### src/rtl/fsm_pulsos_pkg.sv
// Shared types and constants for the push-button edge-to-pulse converter.
package fsm_pulsos_pkg;

    // Controller states; 2'b11 is unused and recovers to IDLE.
    typedef enum logic [1:0] {
        IDLE     = 2'b00,
        PULSE    = 2'b01,
        WAIT_REL = 2'b10
    } state_e;

    // Default pulse length in clock cycles.
    localparam int PULSE_WIDTH_DEF = 1;

    // Width of the pulse-length counter: enough bits to hold PULSE_WIDTH,
    // never less than one bit.
    function automatic int cnt_width(input int pw);
        int w;
        w = $clog2(pw + 1);
        return (w < 1) ? 1 : w;
    endfunction

endpackage

### src/rtl/fsm_pulsos.sv
// Push-button edge-to-pulse converter. Every press of an already
// synchronised, debounced button produces exactly one pulse of
// PULSE_WIDTH cycles on pulse_o, however long the button is held.
// pulse_o comes straight from a flop, so there is no combinational
// path from button_i to the output.
module fsm_pulsos
    import fsm_pulsos_pkg::*;
#(
    parameter int PULSE_WIDTH = PULSE_WIDTH_DEF
) (
    input  logic clk_i,
    input  logic rst_n_i,
    input  logic button_i,
    output logic pulse_o
);

    localparam int               CNT_W   = cnt_width(PULSE_WIDTH);
    localparam logic [CNT_W-1:0] CNT_ONE = CNT_W'(1);
    localparam logic [CNT_W-1:0] CNT_MAX = CNT_W'(PULSE_WIDTH);

    state_e           state_q;
    state_e           state_d;
    logic [CNT_W-1:0] cnt_q;
    logic [CNT_W-1:0] cnt_d;
    logic             pulse_q;
    logic             pulse_d;
    logic             cnt_done;

    // The pulse has run its full length once the counter reaches the width.
    assign cnt_done = (cnt_q >= CNT_MAX);

    // State register; reset forces IDLE at once, truncating any pulse.
    always_ff @(posedge clk_i or negedge rst_n_i) begin
        if (!rst_n_i) begin
            state_q <= IDLE;
        end else begin
            state_q <= state_d;
        end
    end

    // Next-state logic; button changes during PULSE are ignored until the
    // pulse completes, and a new press is only seen from IDLE.
    always_comb begin
        state_d = state_q;
        case (state_q)
            IDLE: begin
                if (button_i) begin
                    state_d = PULSE;
                end
            end
            PULSE: begin
                if (cnt_done) begin
                    state_d = button_i ? WAIT_REL : IDLE;
                end
            end
            WAIT_REL: begin
                if (!button_i) begin
                    state_d = IDLE;
                end
            end
            default: state_d = IDLE;
        endcase
    end

    // Counter next value: loads 1 on the press edge, counts through PULSE,
    // and is held at zero everywhere else.
    always_comb begin
        cnt_d = cnt_q;
        case (state_q)
            IDLE:    cnt_d = button_i ? CNT_ONE : '0;
            PULSE:   cnt_d = cnt_done ? '0 : cnt_q + CNT_ONE;
            default: cnt_d = '0;
        endcase
    end

    // Counter register.
    always_ff @(posedge clk_i or negedge rst_n_i) begin
        if (!rst_n_i) begin
            cnt_q <= '0;
        end else begin
            cnt_q <= cnt_d;
        end
    end

    // Moore output decode from the next state, so the registered output
    // rises on the same edge that enters PULSE.
    always_comb begin
        pulse_d = (state_d == PULSE);
    end

    // Output register.
    always_ff @(posedge clk_i or negedge rst_n_i) begin
        if (!rst_n_i) begin
            pulse_q <= 1'b0;
        end else begin
            pulse_q <= pulse_d;
        end
    end

    assign pulse_o = pulse_q;

endmodule

### config.mk
export PLATFORM = asap7
export DESIGN_NAME = fsm_pulsos
export DESIGN_NICKNAME = d
export VERILOG_FILES = /design/src/rtl/fsm_pulsos_pkg.sv /design/src/rtl/fsm_pulsos.sv
export SDC_FILE = /design/constraint.sdc
export NUM_CORES = 1
export LEC_CHECK = 0
export ABC_AREA = 1
export BUFFER_PORTS_ARGS = -buffer_cell BUFx4_ASAP7_75t_R
export CAP_MARGIN = 5
export CORE_AREA = 1.5 1.5 5.6 5.8
export CORNER = BC
export DETAILED_ROUTE_END_ITERATION = 8
export DIE_AREA = 0 0 7.1 7.3
export PLACE_DENSITY_LB_ADDON = 0.2
export SYNTH_ARGS = -nofsm -noshare
export SYNTH_HDL_FRONTEND = slang
export SYNTH_SLANG_ARGS = --single-unit
### constraint.sdc
# times in ps, capacitances in fF
create_clock -name clk_i -period 201 [get_ports clk_i]
set_input_delay 60.3 -clock clk_i [delete_from_list [all_inputs] [get_ports clk_i]]
set_output_delay 60.3 -clock clk_i [all_outputs]
set_load 1 [all_outputs]
### asap7_excerpts/config.mk
# Excerpt of asap7/config.mk
# A value set with ?= is a default, which the design's own settings replace.
export DONT_USE_CELLS          = *x1p*_ASAP7* *xp*_ASAP7*
export DONT_USE_CELLS          += SDF* ICG*
export IO_PLACER_H             ?= M4
export IO_PLACER_V             ?= M5
export PLACE_DENSITY ?= 0.60
export MIN_ROUTING_LAYER       ?= M2
export MIN_CLK_ROUTING_LAYER   ?= M4
export MAX_ROUTING_LAYER       ?= M7
### asap7_excerpts/tech.lef
# Excerpt of asap7/lef/asap7_tech_1x_201209.lef
LAYER M1
  TYPE ROUTING ;
  DIRECTION VERTICAL ;
  PITCH 0.036 ;
  WIDTH 0.018 ;
END M1
LAYER M2
  TYPE ROUTING ;
  DIRECTION HORIZONTAL ;
  WIDTH 0.018 ;
  PITCH 0.045 0.036 ;
END M2
LAYER M3
  TYPE ROUTING ;
  DIRECTION VERTICAL ;
  PITCH 0.036 ;
  WIDTH 0.018 ;
END M3
LAYER M4
  TYPE ROUTING ;
  DIRECTION HORIZONTAL ;
  PITCH 0.048 ;
  WIDTH 0.024 ;
END M4
LAYER M5
  TYPE ROUTING ;
  DIRECTION VERTICAL ;
  PITCH 0.048 ;
  WIDTH 0.024 ;
END M5
LAYER M6
  TYPE ROUTING ;
  DIRECTION HORIZONTAL ;
  PITCH 0.064 ;
  WIDTH 0.032 ;
END M6
LAYER M7
  TYPE ROUTING ;
  DIRECTION VERTICAL ;
  PITCH 0.064 ;
  WIDTH 0.032 ;
  TYPE ROUTING ;
  DIRECTION VERTICAL ;
END M7
# Excerpt of asap7/lef/asap7sc7p5t_28_R_1x_220121a.lef
SITE asap7sc7p5t
  CLASS CORE ;
  SIZE 0.054 BY 0.270 ;
END asap7sc7p5t
### asap7_excerpts/setRC.tcl
# Excerpt of asap7/setRC.tcl
# Resistance in kohm and capacitance in fF, per um of wire. Final timing uses extracted values instead.
set_layer_rc -layer M2 -resistance 4.62311E-02 -capacitance 1.84542E-01
set_layer_rc -layer M3 -resistance 3.63251E-02 -capacitance 1.53955E-01
set_layer_rc -layer M4 -resistance 2.03083E-02 -capacitance 1.89434E-01
set_layer_rc -layer M5 -resistance 1.93005E-02 -capacitance 1.71593E-01
set_layer_rc -layer M6 -resistance 1.18619E-02 -capacitance 1.76146E-01
set_layer_rc -layer M7 -resistance 1.25311E-02 -capacitance 1.47030E-01
set_wire_rc -signal -resistance 3.23151E-02 -capacitance 1.73323E-01
set_wire_rc -clock -resistance 5.13971E-02 -capacitance 1.44549E-01
### asap7_excerpts/cells.lib
/* An excerpt, not the whole library; the values are those that the flow read. Cells: for some kinds
   of gate, the type with the most total area after synthesis (run 1). Some cells of the worst setup
   path after layout (run 1) are included. Some of that path's arcs have their delay table, in full.
   The other tables are samples, cut to their first index points. Units and nominal conditions, the
   same in each file, are given once. Everything else is left out. */
/* asap7/lib/NLDM/asap7sc7p5t_INVBUF_RVT_FF_nldm_220122.lib.gz */
library (asap7sc7p5t_INVBUF_RVT_FF_nldm_211120) {
  delay_model : table_lookup;
  capacitive_load_unit (1,ff);
  leakage_power_unit : "1pW";
  time_unit : "1ps";
  voltage_unit : "1V";
  nom_temperature : 0;
  nom_voltage : 0.77;
  operating_conditions (PVT_0P77V_0C) {
    process : 1;
    temperature : 0;
    voltage : 0.77;
  }
  lu_table_template (delay_template_7x7_x1) {
    variable_1 : input_net_transition;
    variable_2 : total_output_net_capacitance;
  }
  cell (BUFx4_ASAP7_75t_R) {
    area : 0.10206;
    pin (Y) {
      direction : output;
      function : "A";
      max_capacitance : 184.32;
      timing () {
        related_pin : "A";
        timing_sense : positive_unate;
        timing_type : combinational;
        cell_rise (delay_template_7x7_x1) {
          index_1 ("5, 10, 20, 40, 80, 160, 320");
          index_2 ("2.88, 5.76, 11.52, 23.04, 46.08, 92.16, 184.32");
          values ( \
            "17.9418, 20.6091, 25.1072, 33.219, 48.7811, 79.6383, 141.174", \
            "19.4929, 22.2241, 26.7628, 34.855, 50.4022, 81.2992, 142.764", \
            "22.6094, 25.2545, 29.7397, 37.8495, 53.421, 84.278, 145.832", \
            "27.7883, 30.476, 35.002, 43.107, 58.6292, 89.4103, 150.934", \
            "34.7753, 37.6131, 42.2646, 50.5174, 65.9695, 96.7845, 158.318", \
            "43.6238, 46.7362, 51.6279, 59.911, 75.4447, 106.239, 167.872", \
            "54.4614, 57.9455, 63.2893, 71.9323, 87.4687, 118.128, 179.494" \
          );
        }
      }
    }
    pin (A) {
      direction : input;
      capacitance : 0.581966;
    }
  }
  cell (INVx1_ASAP7_75t_R) {
    area : 0.04374;
    leakage_power () {
      value : 32.6162;
    }
    pin (Y) {
      direction : output;
      function : "!A";
      max_capacitance : 46.08;
      timing () {
        related_pin : "A";
        timing_sense : negative_unate;
        timing_type : combinational;
        cell_rise (delay_template_7x7_x1) {
          index_1 ("5, 10, 20, 40, 80, 160, 320");
          index_2 ("0.72, 1.44, 2.88, 5.76, 11.52, 23.04, 46.08");
          values ( \
            "5.14806, 7.10554, 10.9386, 18.4988, 33.611, 63.8098, 124.057", \
            "6.61307, 8.77241, 12.5882, 20.1878, 35.2695, 65.3812, 125.717", \
            "8.68634, 11.5546, 16.0743, 23.6779, 38.7117, 68.7532, 129.057", \
            "11.5826, 15.3862, 21.4407, 30.6086, 45.8807, 76.0423, 136.01", \
            "15.5679, 20.7902, 28.861, 41.2033, 59.6935, 89.9615, 149.886", \
            "21.3729, 28.3053, 39.0587, 55.8996, 80.5968, 117.616, 178.899", \
            "30.1036, 39.2435, 53.6985, 75.924, 109.691, 159.007, 233.942" \
          );
        }
      }
    }
    pin (A) {
      direction : input;
      capacitance : 0.683716;
    }
  }
}
/* asap7/lib/NLDM/asap7sc7p5t_OA_RVT_FF_nldm_211120.lib.gz */
library (asap7sc7p5t_OA_RVT_FF_nldm_211120) {
  cell (OAI21x1_ASAP7_75t_R) {
    area : 0.11664;
    leakage_power () {
      value : 91.5746;
    }
    pin (Y) {
      direction : output;
      function : "(!A1 * !A2) + (!B)";
      max_capacitance : 46.08;
    }
    pin (A1) {
      direction : input;
      capacitance : 1.23921;
    }
    pin (A2) {
      direction : input;
      capacitance : 1.07892;
    }
    pin (B) {
      direction : input;
      capacitance : 1.37889;
    }
  }
}
/* asap7/lib/NLDM/asap7sc7p5t_SIMPLE_RVT_FF_nldm_211120.lib.gz */
library (asap7sc7p5t_SIMPLE_RVT_FF_nldm_250407) {
  power_lut_template (power_template_7x7) {
    variable_1 : input_transition_time;
    variable_2 : total_output_net_capacitance;
  }
  cell (AND2x4_ASAP7_75t_R) {
    area : 0.1458;
    cell_leakage_power : 182.783;
    leakage_power () {
      value : 182.783;
    }
    pin (Y) {
      direction : output;
      function : "(A * B)";
      max_capacitance : 184.32;
      internal_power () {
        related_pin : "B";
        rise_power (power_template_7x7) {
          index_1 ("5, 10");
          index_2 ("2.88, 5.76, 11.52");
          values ( \
            "1.10926, 1.14669, 1.18366", \
            "1.09288, 1.12869, 1.16705" \
          );
        }
      }
    }
    pin (A) {
      direction : input;
      capacitance : 1.12829;
    }
    pin (B) {
      direction : input;
      capacitance : 1.0873;
    }
  }
  cell (NOR2x2_ASAP7_75t_R) {
    area : 0.1458;
    cell_leakage_power : 91.7483;
    leakage_power () {
      value : 91.7483;
    }
    pin (Y) {
      direction : output;
      function : "(!A * !B)";
      max_capacitance : 92.16;
    }
    pin (A) {
      direction : input;
      capacitance : 2.10831;
    }
    pin (B) {
      direction : input;
      capacitance : 2.22658;
    }
  }
}
/* asap7/lib/NLDM/asap7sc7p5t_SEQ_RVT_FF_nldm_220123.lib */
library (asap7sc7p5t_SEQ_RVT_FF_nldm_220123) {
  lu_table_template (delay_template_7x7) {
    variable_1 : input_net_transition;
    variable_2 : total_output_net_capacitance;
  }
  power_lut_template (passive_power_template_7x1) {
    variable_1 : input_transition_time;
  }
  cell (DFFASRHQNx1_ASAP7_75t_R) {
    area : 0.37908;
    leakage_power () {
      value : 190.671;
    }
    pin (QN) {
      direction : output;
      function : "IQN";
      max_capacitance : 46.08;
      timing () {
        related_pin : "CLK";
        timing_sense : non_unate;
        timing_type : rising_edge;
        cell_fall (delay_template_7x7) {
          index_1 ("5, 10, 20, 40, 80, 160, 320");
          index_2 ("0.72, 1.44, 2.88, 5.76, 11.52, 23.04, 46.08");
          values ( \
            "36.5224, 40.4407, 46.7566, 56.3899, 71.9257, 99.6584, 153.253", \
            "38.0546, 41.9779, 48.2945, 57.9249, 73.4601, 101.169, 154.744", \
            "40.8568, 44.7739, 51.0991, 60.73, 76.2625, 103.966, 157.508", \
            "45.0069, 48.9207, 55.2367, 64.8754, 80.4174, 108.155, 161.747", \
            "50.5199, 54.4289, 60.7485, 70.3828, 85.9414, 113.695, 167.257", \
            "57.7569, 61.6462, 67.9493, 77.5765, 93.1119, 120.851, 174.49", \
            "66.8251, 70.6945, 76.9778, 86.5942, 102.135, 129.85, 183.41" \
          );
        }
      }
    }
    pin (CLK) {
      direction : input;
      capacitance : 0.503152;
      internal_power () {
        when : "(!D * !RESETN * !SETN * !QN)";
        rise_power (passive_power_template_7x1) {
          index_1 ("5, 10");
          values ( \
            "0.3345, 0.32966" \
          );
        }
      }
    }
    pin (D) {
      direction : input;
      capacitance : 0.623429;
    }
    pin (RESETN) {
      direction : input;
      capacitance : 0.802909;
    }
    pin (SETN) {
      direction : input;
      capacitance : 1.16446;
    }
    ff (IQN,IQNN) {
      clear : "!SETN";
      clocked_on : "CLK";
      next_state : "!D";
      preset : "!RESETN";
    }
  }
}
# Yosys cells after proc, flatten, opt, wreduce, memory -nomap -nowiden
# Index checks and enable logic that the tools add are counted.
[op_classes] add_sub_neg=1 n_mul=0 n_div=0 n_lt_le_gt_ge=1 eq_ne=3 shifts=0 muxes=8 bitwise=0 reduce_logical=1
[ops] op="2-bit two-way mux" n=4
[ops] op="2-bit one-hot mux with 3 select lines" n=1
[ops] op="2-bit by 1-bit == test with 1-bit output, second input constant" n=2
[ops] op="2-bit == test, second input constant" n=1
[ops] op="2-bit logical NOT" n=1
[ops] op="1-bit two-way mux" n=2
[ops] op="1-bit one-hot mux with 2 select lines" n=1
[ops] op="1-bit adder, second input constant" n=1
[ops] op="1-bit greater-or-equal comparator, second input constant" n=1
[totals] regBits=4 latchBits=0 ramBits=0 romBits=0 in_bits=3 word_cells=17 mem_count=0

# Longest topological paths before layout
# Gate-level depths: netlist (run 1).
[depth] ltp_word=4 ltp_mapped=2 depth_no_buf=2

# Least setup slack after synthesis (run 1)
# Ideal clock, no wire load.
[synth_timing] path_kind="flip-flop to output port" startpoint="register, netlist name state_q[0]" endpoint="output port pulse_o" arrival_ps=59.4 required_ps=140.7 setup_slack_ps=81.3 stages_incl_launch_ff=2 cell_sequence="DFFASRHQNx1 INVx1"
[synth_lines] element="end: declaration" line_no="fsm_pulsos.sv:14" rtl="output logic pulse_o"

# Cells and area after synthesis (run 1), for the excerpt's cell types
[synth_cells_by_type] cell_type="DFFASRHQNx1" n=2 area_um2=0.758
[synth_cells_by_type] cell_type="AND2x4" n=1 area_um2=0.146
[synth_cells_by_type] cell_type="NOR2x2" n=1 area_um2=0.146
[synth_cells_by_type] cell_type="OAI21x1" n=1 area_um2=0.117
[synth_cells_by_type] cell_type="INVx1" n=1 area_um2=0.044
[synth_cells_by_type] cell_type="other types (2)" n=2 area_um2=0.146
[synth_cells_by_type] cell_type="total" n=8 area_um2=1.356

# Cell delays on the worst setup path of the routed design (run 1)
# Loads are pin plus wire capacitance. Wire resistance can move a delay away from a plain table lookup.
[layout_launch] path_kind="flip-flop to output port" launch_clk_at_ps=24.0
[layout_path_arcs] cell_type="DFFASRHQNx1" arc="CLK->QN" edges="rise->fall" wire_delay_in_ps=0.0 input_transition_ps=5.3 load_cap_fF=4.22 cell_delay_ps=51.1
[layout_path_arcs] cell_type="INVx1" arc="A->Y" edges="fall->rise" wire_delay_in_ps=0.2 input_transition_ps=35.0 load_cap_fF=0.59 cell_delay_ps=10.2
[layout_path_arcs] cell_type="BUFx4" arc="A->Y" edges="rise->rise" wire_delay_in_ps=0.0 input_transition_ps=11.8 load_cap_fF=1.17 cell_delay_ps=18.4
[layout_path_end] arrival_ps=104.1 required_ps=140.7 setup_slack_ps=36.6

==> results.cfg, run 1 <==
[synthesis]
synthCells = 8
synth.distinct_cells = 7
yosysSeqAreaShare_pct = 55.9
syn_area_um2 = 1.36
yosysWarningCount = 1
avgSynthCellArea_um2 = 0.170
synth-seq-cells = 2
yosysTopAreaCell = DFFASRHQNx1
netlist.area_leader.share_pct = 55.9
ys_top_cells_by_area = DFFASRHQNx1 56%, AND2x4 11%, NOR2x2 11%

[sta]
setup_viol = 0
fin_crit_sh_pct = 81.8
fin_crit_ps = 164
drv_slew = 0
finClkSkew_ps = 0.524
rsz0062_at_grt = no
tightest_slew_ps = 36.7
setup_tns_ps = 0
setup_slack_ps = 36.6
fmax_ghz = 6.08
relSlewSlack_pct = 88.5
finalHoldViolations = 0

[finish]
fin_util_pct = 17.1
antenna_cells = 0
finalNonFillerCells = 45
largest-register = state_q
largest_reg_flops = 2
final_cell_mix = 3 x BUFx2, 3 x BUFx4, 2 x DFFASRHQNx1, 2 x TIEHIx1
drive_above_1_share_pct = 60.0
syn2layout_area_growth_pct = 106
final_nets = 20
n_fill_cell = 79
largestRegisters = state_q x2

[critical_path]
r2r-end = state_q[1]
cpMaxStageDelayCell = DFFASRHQNx1
end_kind = output pin
startpoint = state_q[0]
path_cells = INVx1 > BUFx4
cp.depth = 2
slowest_delay_ps = 51
critical_path_class = reg -> out
cp_max_fo = 4
path_buf_inv = 2
crit_path_end = pulse_o
start_kind = flip-flop
ff2ff_path_depth = 2
r2r_start = state_q[0]
crit_arrival_ps = 104
r2r_slack_ps = 106
critPathTopFamily = flip-flops
critPathRequiredTime_ps = 141

[routing]
drc_errors = 0
antenna_left = 0
first_pass_iters = 2
wl_per_cell_um = 0.578
drt-vias-per-instance = 1.91
postRouteWirelength_um = 26
num_vias = 86
drtIter0Drc = 2

[power_and_ir_drop]
leakagePower_uw = 0.00103
peakVddDrop_mv = 2.20
swShare_pct = 26.4
p_per_area_mw_per_mm2 = 19000
p_clk_share_pct = 51.9
p_int_uw = 39.2
seqPwrFrac_pct = 29.3
combPwrFrac_pct = 18.7
p_sw_uw = 14.1
p_total_uw = 53.2

[clock_network]
clock_sinks = 2
cts_tree = built
insertion_delay_ps = 24
cts_buffers = 3
cts-root-buf = BUFx2
cts_resized = 0
clk_pin_slew_worst_paths_ps = 5
cts_setup_buffers = 0
cts.path.max_buffers = 2
ctsHoldBuffers = 0
htree_levels = 1

[floorplan]
die_width_um = 7.10
core_area_um2 = 16.4
io-pin-count = 4
initial_utilization_pct = 8.27
rows = 15
die_area_um2 = 51.8
die_height_um = 7.30

[place]
place_ws_ps = 62.1
gp_congestion = 0.457
port_buffers = 3
dp.cells = 42
place_hpwl_um = 19.9

[status]
outcome = finished clean

[global_routing]
grt-ovfl-total = 0
grt_start_max_net_pins = 5
track_usage_pct = 0.934
grt_pass1_vias = 94
grt_pass1_wl_um = 41

[run]
max-cap-violations = 0

[hold_path]
hp-class = in -> async
==> per-stage QoR <==
| step | area, um2 | hold slack [ps] |
|---|---|---|
| global route | 2.80 | 31.2 |
| global placement | 2.58 | 50.9 |
| detailed placement | 2.58 | 51.8 |
| CTS | 2.80 | 31.7 |
| floorplan | 1.40 | 43.4 |
| finish | 2.80 | 32.2 |
==> logic make-up (layout without fill, tap and decap cells) <==
family / after synthesis / count (layout) / share of synthesized area, %
buf+inv: 1 / 7 / 3.23
other cells: 1 / 2 / 3.23
simple gates: 3 / 3 / 29.0
compound gates: 1 / 1 / 8.60
flops: 2 / 2 / 55.9
==> cell usage after synthesis, drive strengths merged <==
| cell type | count |
|---|---|
| NOR2 | 1 |
| DFFASRHQN | 2 |
| OAI21 | 1 |
| TIEHI | 1 |
| INV | 1 |
| AND3 | 1 |
| AND2 | 1 |
==> layer usage <==
layer | up-vias | wire length [um] | track usage, %
M7 | - | 0 | 0
M1 | 36 | - | -
M3 | 7 | 4 | 0.441
M5 | 0 | 0 | 0.763
M6 | 0 | 0 | 0
M2 | 41 | 14 | 1.68
M4 | 2 | 6 | 2.11
==> worst min-delay path by stage <==
stage / from / end / slack (ps) / cells past startpoint
4_1_cts: rst_n_i / state_q[0] / 32 / 1
5_1_grt: rst_n_i / state_q[0] / 31 / 1
3_3_place_gp: state_q[1] / state_q[1] / 51 / 2
3_5_place_dp: state_q[1] / state_q[0] / 52 / 1
2_1_floorplan: rst_n_i / state_q[0] / 43 / 0
6_report: rst_n_i / state_q[0] / 32 / 1
==> power by group through the flow <==
stage	combinational, uW	sequential (uW)	clock, uW
final	9.98	15.6	27.6
after floorplan	6.60	15.4	0
after detailed placement	10.1	15.7	0
after global routing	10.4	15.9	29.4
after global placement	10.0	15.6	0
after CTS	10.1	15.6	28.4
==> area by class of cell <==
| type | instances | area, um2 | area share (%) |
|---|---|---|---|
| timing repair buffer | 3 | 0.306 | 10.9 |
| multi-input combinational | 4 | 0.510 | 18.2 |
| tap | 30 | 0.875 | 31.3 |
| sequential | 2 | 0.758 | 27.1 |
| tie | 2 | 0.0875 | 3.13 |
| clock buffer | 3 | 0.219 | 7.81 |
| inverter | 1 | 0.0437 | 1.56 |
Power figures use the tool's default switching activity.
==> run 2, diff against run 1 <==
--- a/config.mk
+++ b/config.mk
@@ -5,7 +5,7 @@
 export SDC_FILE = /design/constraint.sdc
 export NUM_CORES = 1
 export LEC_CHECK = 0
-export ABC_AREA = 1
+export ABC_AREA = 0
 export BUFFER_PORTS_ARGS = -buffer_cell BUFx4_ASAP7_75t_R
 export CAP_MARGIN = 5
 export CORE_AREA = 1.5 1.5 5.6 5.8
==> constraint.sdc (replaced) <==
# times in ps, capacitances in fF
create_clock -name clk_i -period 160 [get_ports clk_i]
set_input_delay 48 -clock clk_i [delete_from_list [all_inputs] [get_ports clk_i]]
set_output_delay 48 -clock clk_i [all_outputs]
set_load 1 [all_outputs]
==> results.cfg, run 2 <==
[critical_path]
ff2ff_path_depth = 2
cp_max_fo = 3
startpoint = state_q[0]
critical_path_class = reg -> out
end_kind = output pin
crit_arrival_ps = 101
r2r_start = state_q[0]
critPathRequiredTime_ps = 112
r2r_slack_ps = 63
r2r-end = state_q[1]
start_kind = flip-flop

[clock_network]
cts_resized = 0
cts-root-buf = BUFx2
cts_buffers = 3
cts_setup_buffers = 0
cts_tree = built
htree_levels = 1
ctsHoldBuffers = 0
cts.path.max_buffers = 2
clk_pin_slew_worst_paths_ps = 5
insertion_delay_ps = 24
clock_sinks = 2

[finish]
final_nets = 19
largest_reg_flops = 2
largestRegisters = state_q x2
finalNonFillerCells = 44
drive_above_1_share_pct = 50.0
antenna_cells = 0
n_fill_cell = 75
largest-register = state_q
fin_util_pct = 16.4
final_cell_mix = 3 x BUFx2, 3 x BUFx4, 2 x DFFASRHQNx1, 2 x TIEHIx1
syn2layout_area_growth_pct = 115

[synthesis]
netlist.area_leader.share_pct = 60.5
ys_top_cells_by_area = DFFASRHQNx1 60%, XOR2x1 14%, AND2x4 12%
synth_compound_area_share_pct = 0
synthCells = 7
yosysMostFrequentCell = DFFASRHQNx1
synthXorXnorAreaFrac_pct = 14.0
synthFlopType = DFFASRHQNx1
synth-simple-area-share_pct = 18.6
yosysTopAreaCell = DFFASRHQNx1
synth.distinct_cells = 6
syn_area_um2 = 1.25
async_reset_ff_share_pct = 100
yosysSeqAreaShare_pct = 60.5
avgSynthCellArea_um2 = 0.179
synth-seq-cells = 2
synth_comb_area_leader = simple AND/OR/NAND/NOR gates
synthAdderAreaFrac_pct = 0
yosysWarningCount = 1

[floorplan]
die_width_um = 7.10
die_height_um = 7.30
die_area_um2 = 51.8
core_area_um2 = 16.4
rows = 15
io-pin-count = 4
initial_utilization_pct = 7.65

[sta]
rsz0062_at_grt = no
fmax_ghz = 6.73
drv_slew = 0
finClkSkew_ps = 0.550
relSlewSlack_pct = 90.6
tightest_slew_ps = 30.1
setup_viol = 0
fin_crit_sh_pct = 92.9
setup_slack_ps = 11.4
setup_tns_ps = 0
finalHoldViolations = 0
fin_crit_ps = 149

[place]
port_buffers = 3
gp_congestion = 0.457
place_ws_ps = 36.4
place_hpwl_um = 18.5
dp.cells = 41

[global_routing]
track_usage_pct = 0.864
grt_pass1_vias = 101
grt-ovfl-total = 0
grt_start_max_net_pins = 4
grt_pass1_wl_um = 38

[routing]
drt-vias-per-instance = 1.89
drtIter0Drc = 0
drc_errors = 0
antenna_left = 0
wl_per_cell_um = 0.545
num_vias = 83
postRouteWirelength_um = 24
first_pass_iters = 1

[power_and_ir_drop]
p_per_area_mw_per_mm2 = 27700
leakagePower_uw = 0.000971
peakVddDrop_mv = 2.43
p_total_uw = 74.8

[status]
outcome = finished clean

[hold_path]
hp-class = in -> async

[run]
max-cap-violations = 0
-- run 2: worst max-delay path by stage --
| stage | end | slack, ps | cells after the start |
|---|---|---|---|
| 2_1_floorplan | pulse_o | 55 | 1 |
| 3_3_place_gp | pulse_o | 38 | 2 |
| 3_5_place_dp | pulse_o | 36 | 2 |
| 4_1_cts | pulse_o | 10 | 2 |
| 5_1_grt | pulse_o | 8 | 2 |
| 6_report | pulse_o | 11 | 2 |
-- run 2: through the flow --
stage | instance area [um2] | hold WS [ps]
2_1_floorplan | 1.30 | 31.1
3_3_place_gp | 2.48 | 45.3
3_5_place_dp | 2.48 | 45.3
4_1_cts | 2.70 | 19.5
5_1_grt | 2.70 | 19.0
6_report | 2.70 | 20.1
-- run 2: cell families after synthesis --
logic type,Yosys count
flip-flops,2
XOR/XNOR,1
other,1
buffers and inverters,1
AND/OR/NAND/NOR,2
-- run 2: layout make-up --
cell class	count	area (um2)	share of cell area [%]
well taps	30	0.875	32.4
flip-flops and latches	2	0.758	28.1
multi-input cells	3	0.408	15.1
repair buffers	3	0.306	11.4
clock buffers	3	0.219	8.11
tie cells	2	0.0875	3.24
inverters	1	0.0437	1.62
-- run 2: layer usage --
| metal | vias up | wire length [um] | track usage [%] |
|---|---|---|---|
| M2 | 41 | 10 | 1.26 |
| M5 | 0 | 2 | 1.53 |
| M1 | 30 | - | - |
| M7 | - | 0 | 0 |
| M6 | 0 | 0 | 0 |
| M4 | 5 | 4 | 1.14 |
| M3 | 7 | 6 | 0.694 |
-- run 2: critical path, stage by stage, from the launching register on --
cell         delay [ps]
DFFASRHQNx1          48
INVx1                10
BUFx4                18
-- run 2: power by group --
group	internal (uW)	switching, uW	leakage (uW)
registers	19.6	3.90	0.000219
clock network	24.4	9.96	0.000130
logic	11.9	5.01	0.000622
total	55.9	18.9	0.000971
==> run 3, diff against run 2 <==
--- a/config.mk
+++ b/config.mk
@@ -5,7 +5,7 @@
 export SDC_FILE = /design/constraint.sdc
 export NUM_CORES = 1
 export LEC_CHECK = 0
-export ABC_AREA = 0
+export ABC_AREA = 1
 export BUFFER_PORTS_ARGS = -buffer_cell BUFx4_ASAP7_75t_R
 export CAP_MARGIN = 5
 export CORE_AREA = 1.5 1.5 5.6 5.8
==> results.cfg, run 3 (synthesis results as in run 1) <==
[status]
outcome = finished clean

[critical_path]
start_kind = flip-flop
crit_path_end = pulse_o
end_kind = output pin
path_cells = INVx1 > BUFx4
crit_arrival_ps = 103
critPathRequiredTime_ps = 112
slowest_delay_ps = 50
ff2ff_path_depth = 2
cp_max_fo = 4
cpMaxStageDelayCell = DFFASRHQNx1
r2r_slack_ps = 66
r2r_start = state_q[0]
r2r-end = state_q[1]
critical_path_class = reg -> out
startpoint = state_q[0]

[finish]
antenna_cells = 0
stdcell_area_um2 = 2.80
n_fill_cell = 81
multi_input_area_um2 = 0.510
largest_reg_flops = 2
largest-register = state_q
final_cell_mix = 3 x BUFx2, 3 x BUFx4, 2 x DFFASRHQNx1, 2 x TIEHIx1
drive_above_1_share_pct = 60.0
finalNonFillerCells = 45
largestRegisters = state_q x2
syn2layout_area_growth_pct = 106
final_nets = 20
regArea_um2 = 0.758

[clock_network]
cts_buffers = 3
ctsHoldBuffers = 0
cts_resized = 0
htree_levels = 1
clock_sinks = 2
cts.path.max_buffers = 2
clk_pin_slew_worst_paths_ps = 5
cts_tree = built
cts-root-buf = BUFx2
cts_setup_buffers = 0
insertion_delay_ps = 24

[sta]
setup_viol = 0
drv_slew = 0
fin_crit_ps = 151
fmax_ghz = 6.61
hold_slack_ps = 20.2
rsz0062_at_grt = no
fin_crit_sh_pct = 94.5
setup_tns_ps = 0
finalHoldViolations = 0
tightest_slew_ps = 34.9
relSlewSlack_pct = 89.1
finClkSkew_ps = 0.557
setup_slack_ps = 8.75

[routing]
num_vias = 98
antenna_left = 0
drc_errors = 0
wl_per_cell_um = 0.578
drtIter0Drc = 0
drt-vias-per-instance = 2.18
postRouteWirelength_um = 26
first_pass_iters = 1

[place]
gp_congestion = 0.457
dpl_cell_area_um2 = 2.58
port_buffers = 3
place_hpwl_um = 21
dp.cells = 42
place_ws_ps = 34.4

[floorplan]
die_area_um2 = 51.8
io-pin-count = 4
rows = 15
die_height_um = 7.30
initial_utilization_pct = 8.27
core_area_um2 = 16.4
die_width_um = 7.10

[power_and_ir_drop]
peakVddDrop_mv = 1.99
leakagePower_uw = 0.00103
p_per_area_mw_per_mm2 = 23800

[hold_path]
hp-class = in -> async

[global_routing]
grt_pass1_wl_um = 39
grt-ovfl-total = 0
grt_pass1_vias = 91
grt_start_max_net_pins = 5
track_usage_pct = 0.892

[run]
max-cap-violations = 0
## run 3: cell count changes in the layout (fill, tap and decap cells not counted)
| cell | change |
|---|---|
| AND3x1 | -1 |
| AND3x2 | +1 |
| NOR2x2 | +1 |
| OAI21x1 | +1 |
| XOR2x1 | -1 |
## run 3: layout make-up
type | count | share of cell area (%)
Tap cell | 30 | 31.3
Sequential cell | 2 | 27.1
Multi-Input combinational cell | 4 | 18.2
Timing Repair Buffer | 3 | 10.9
Clock buffer | 3 | 7.81
Tie cell | 2 | 3.13
Inverter | 1 | 1.56
## run 3: per-stage QoR
| step | utilization, % | total power, uW |
|---|---|---|
| 2_1_floorplan | - | 27.7 |
| 3_3_place_gp | 15.7 | 32.3 |
| 3_5_place_dp | 15.7 | 32.5 |
| 4_1_cts | 17.1 | 67.7 |
| 5_1_grt | 17.1 | 70.1 |
| 6_report | 17.1 | 66.6 |
## run 3: worst min path at each step
stage	from	endpoint	slack, ps	depth (start not counted)
2_1_floorplan	rst_n_i	state_q[0]	31	0
3_3_place_gp	rst_n_i	state_q[0]	45	1
3_5_place_dp	rst_n_i	state_q[0]	45	1
4_1_cts	rst_n_i	state_q[0]	20	1
5_1_grt	rst_n_i	state_q[0]	19	1
6_report	rst_n_i	state_q[0]	20	1
## run 3: per-layer routing
metal | track usage (%) | share of wire, % | wire, um
M7 | 0 | 0 | 0
M6 | 0 | 0 | 0
M5 | 1.27 | 3.8 | 1
M4 | 1.38 | 19 | 5
M3 | 0.441 | 23 | 6
M2 | 1.68 | 50 | 13
## run 3: report_power, final
| group | internal, uW | switching [uW] |
|---|---|---|
| Combinational | 8.13 | 4.62 |
| Sequential | 16.6 | 2.82 |
| Clock | 24.4 | 9.97 |
## run 3: worst max-delay path, delay by kind of cell, from the launching register on
family / cells / cell delay [ps]
buf+inv: 2 / 28
flops: 1 / 50
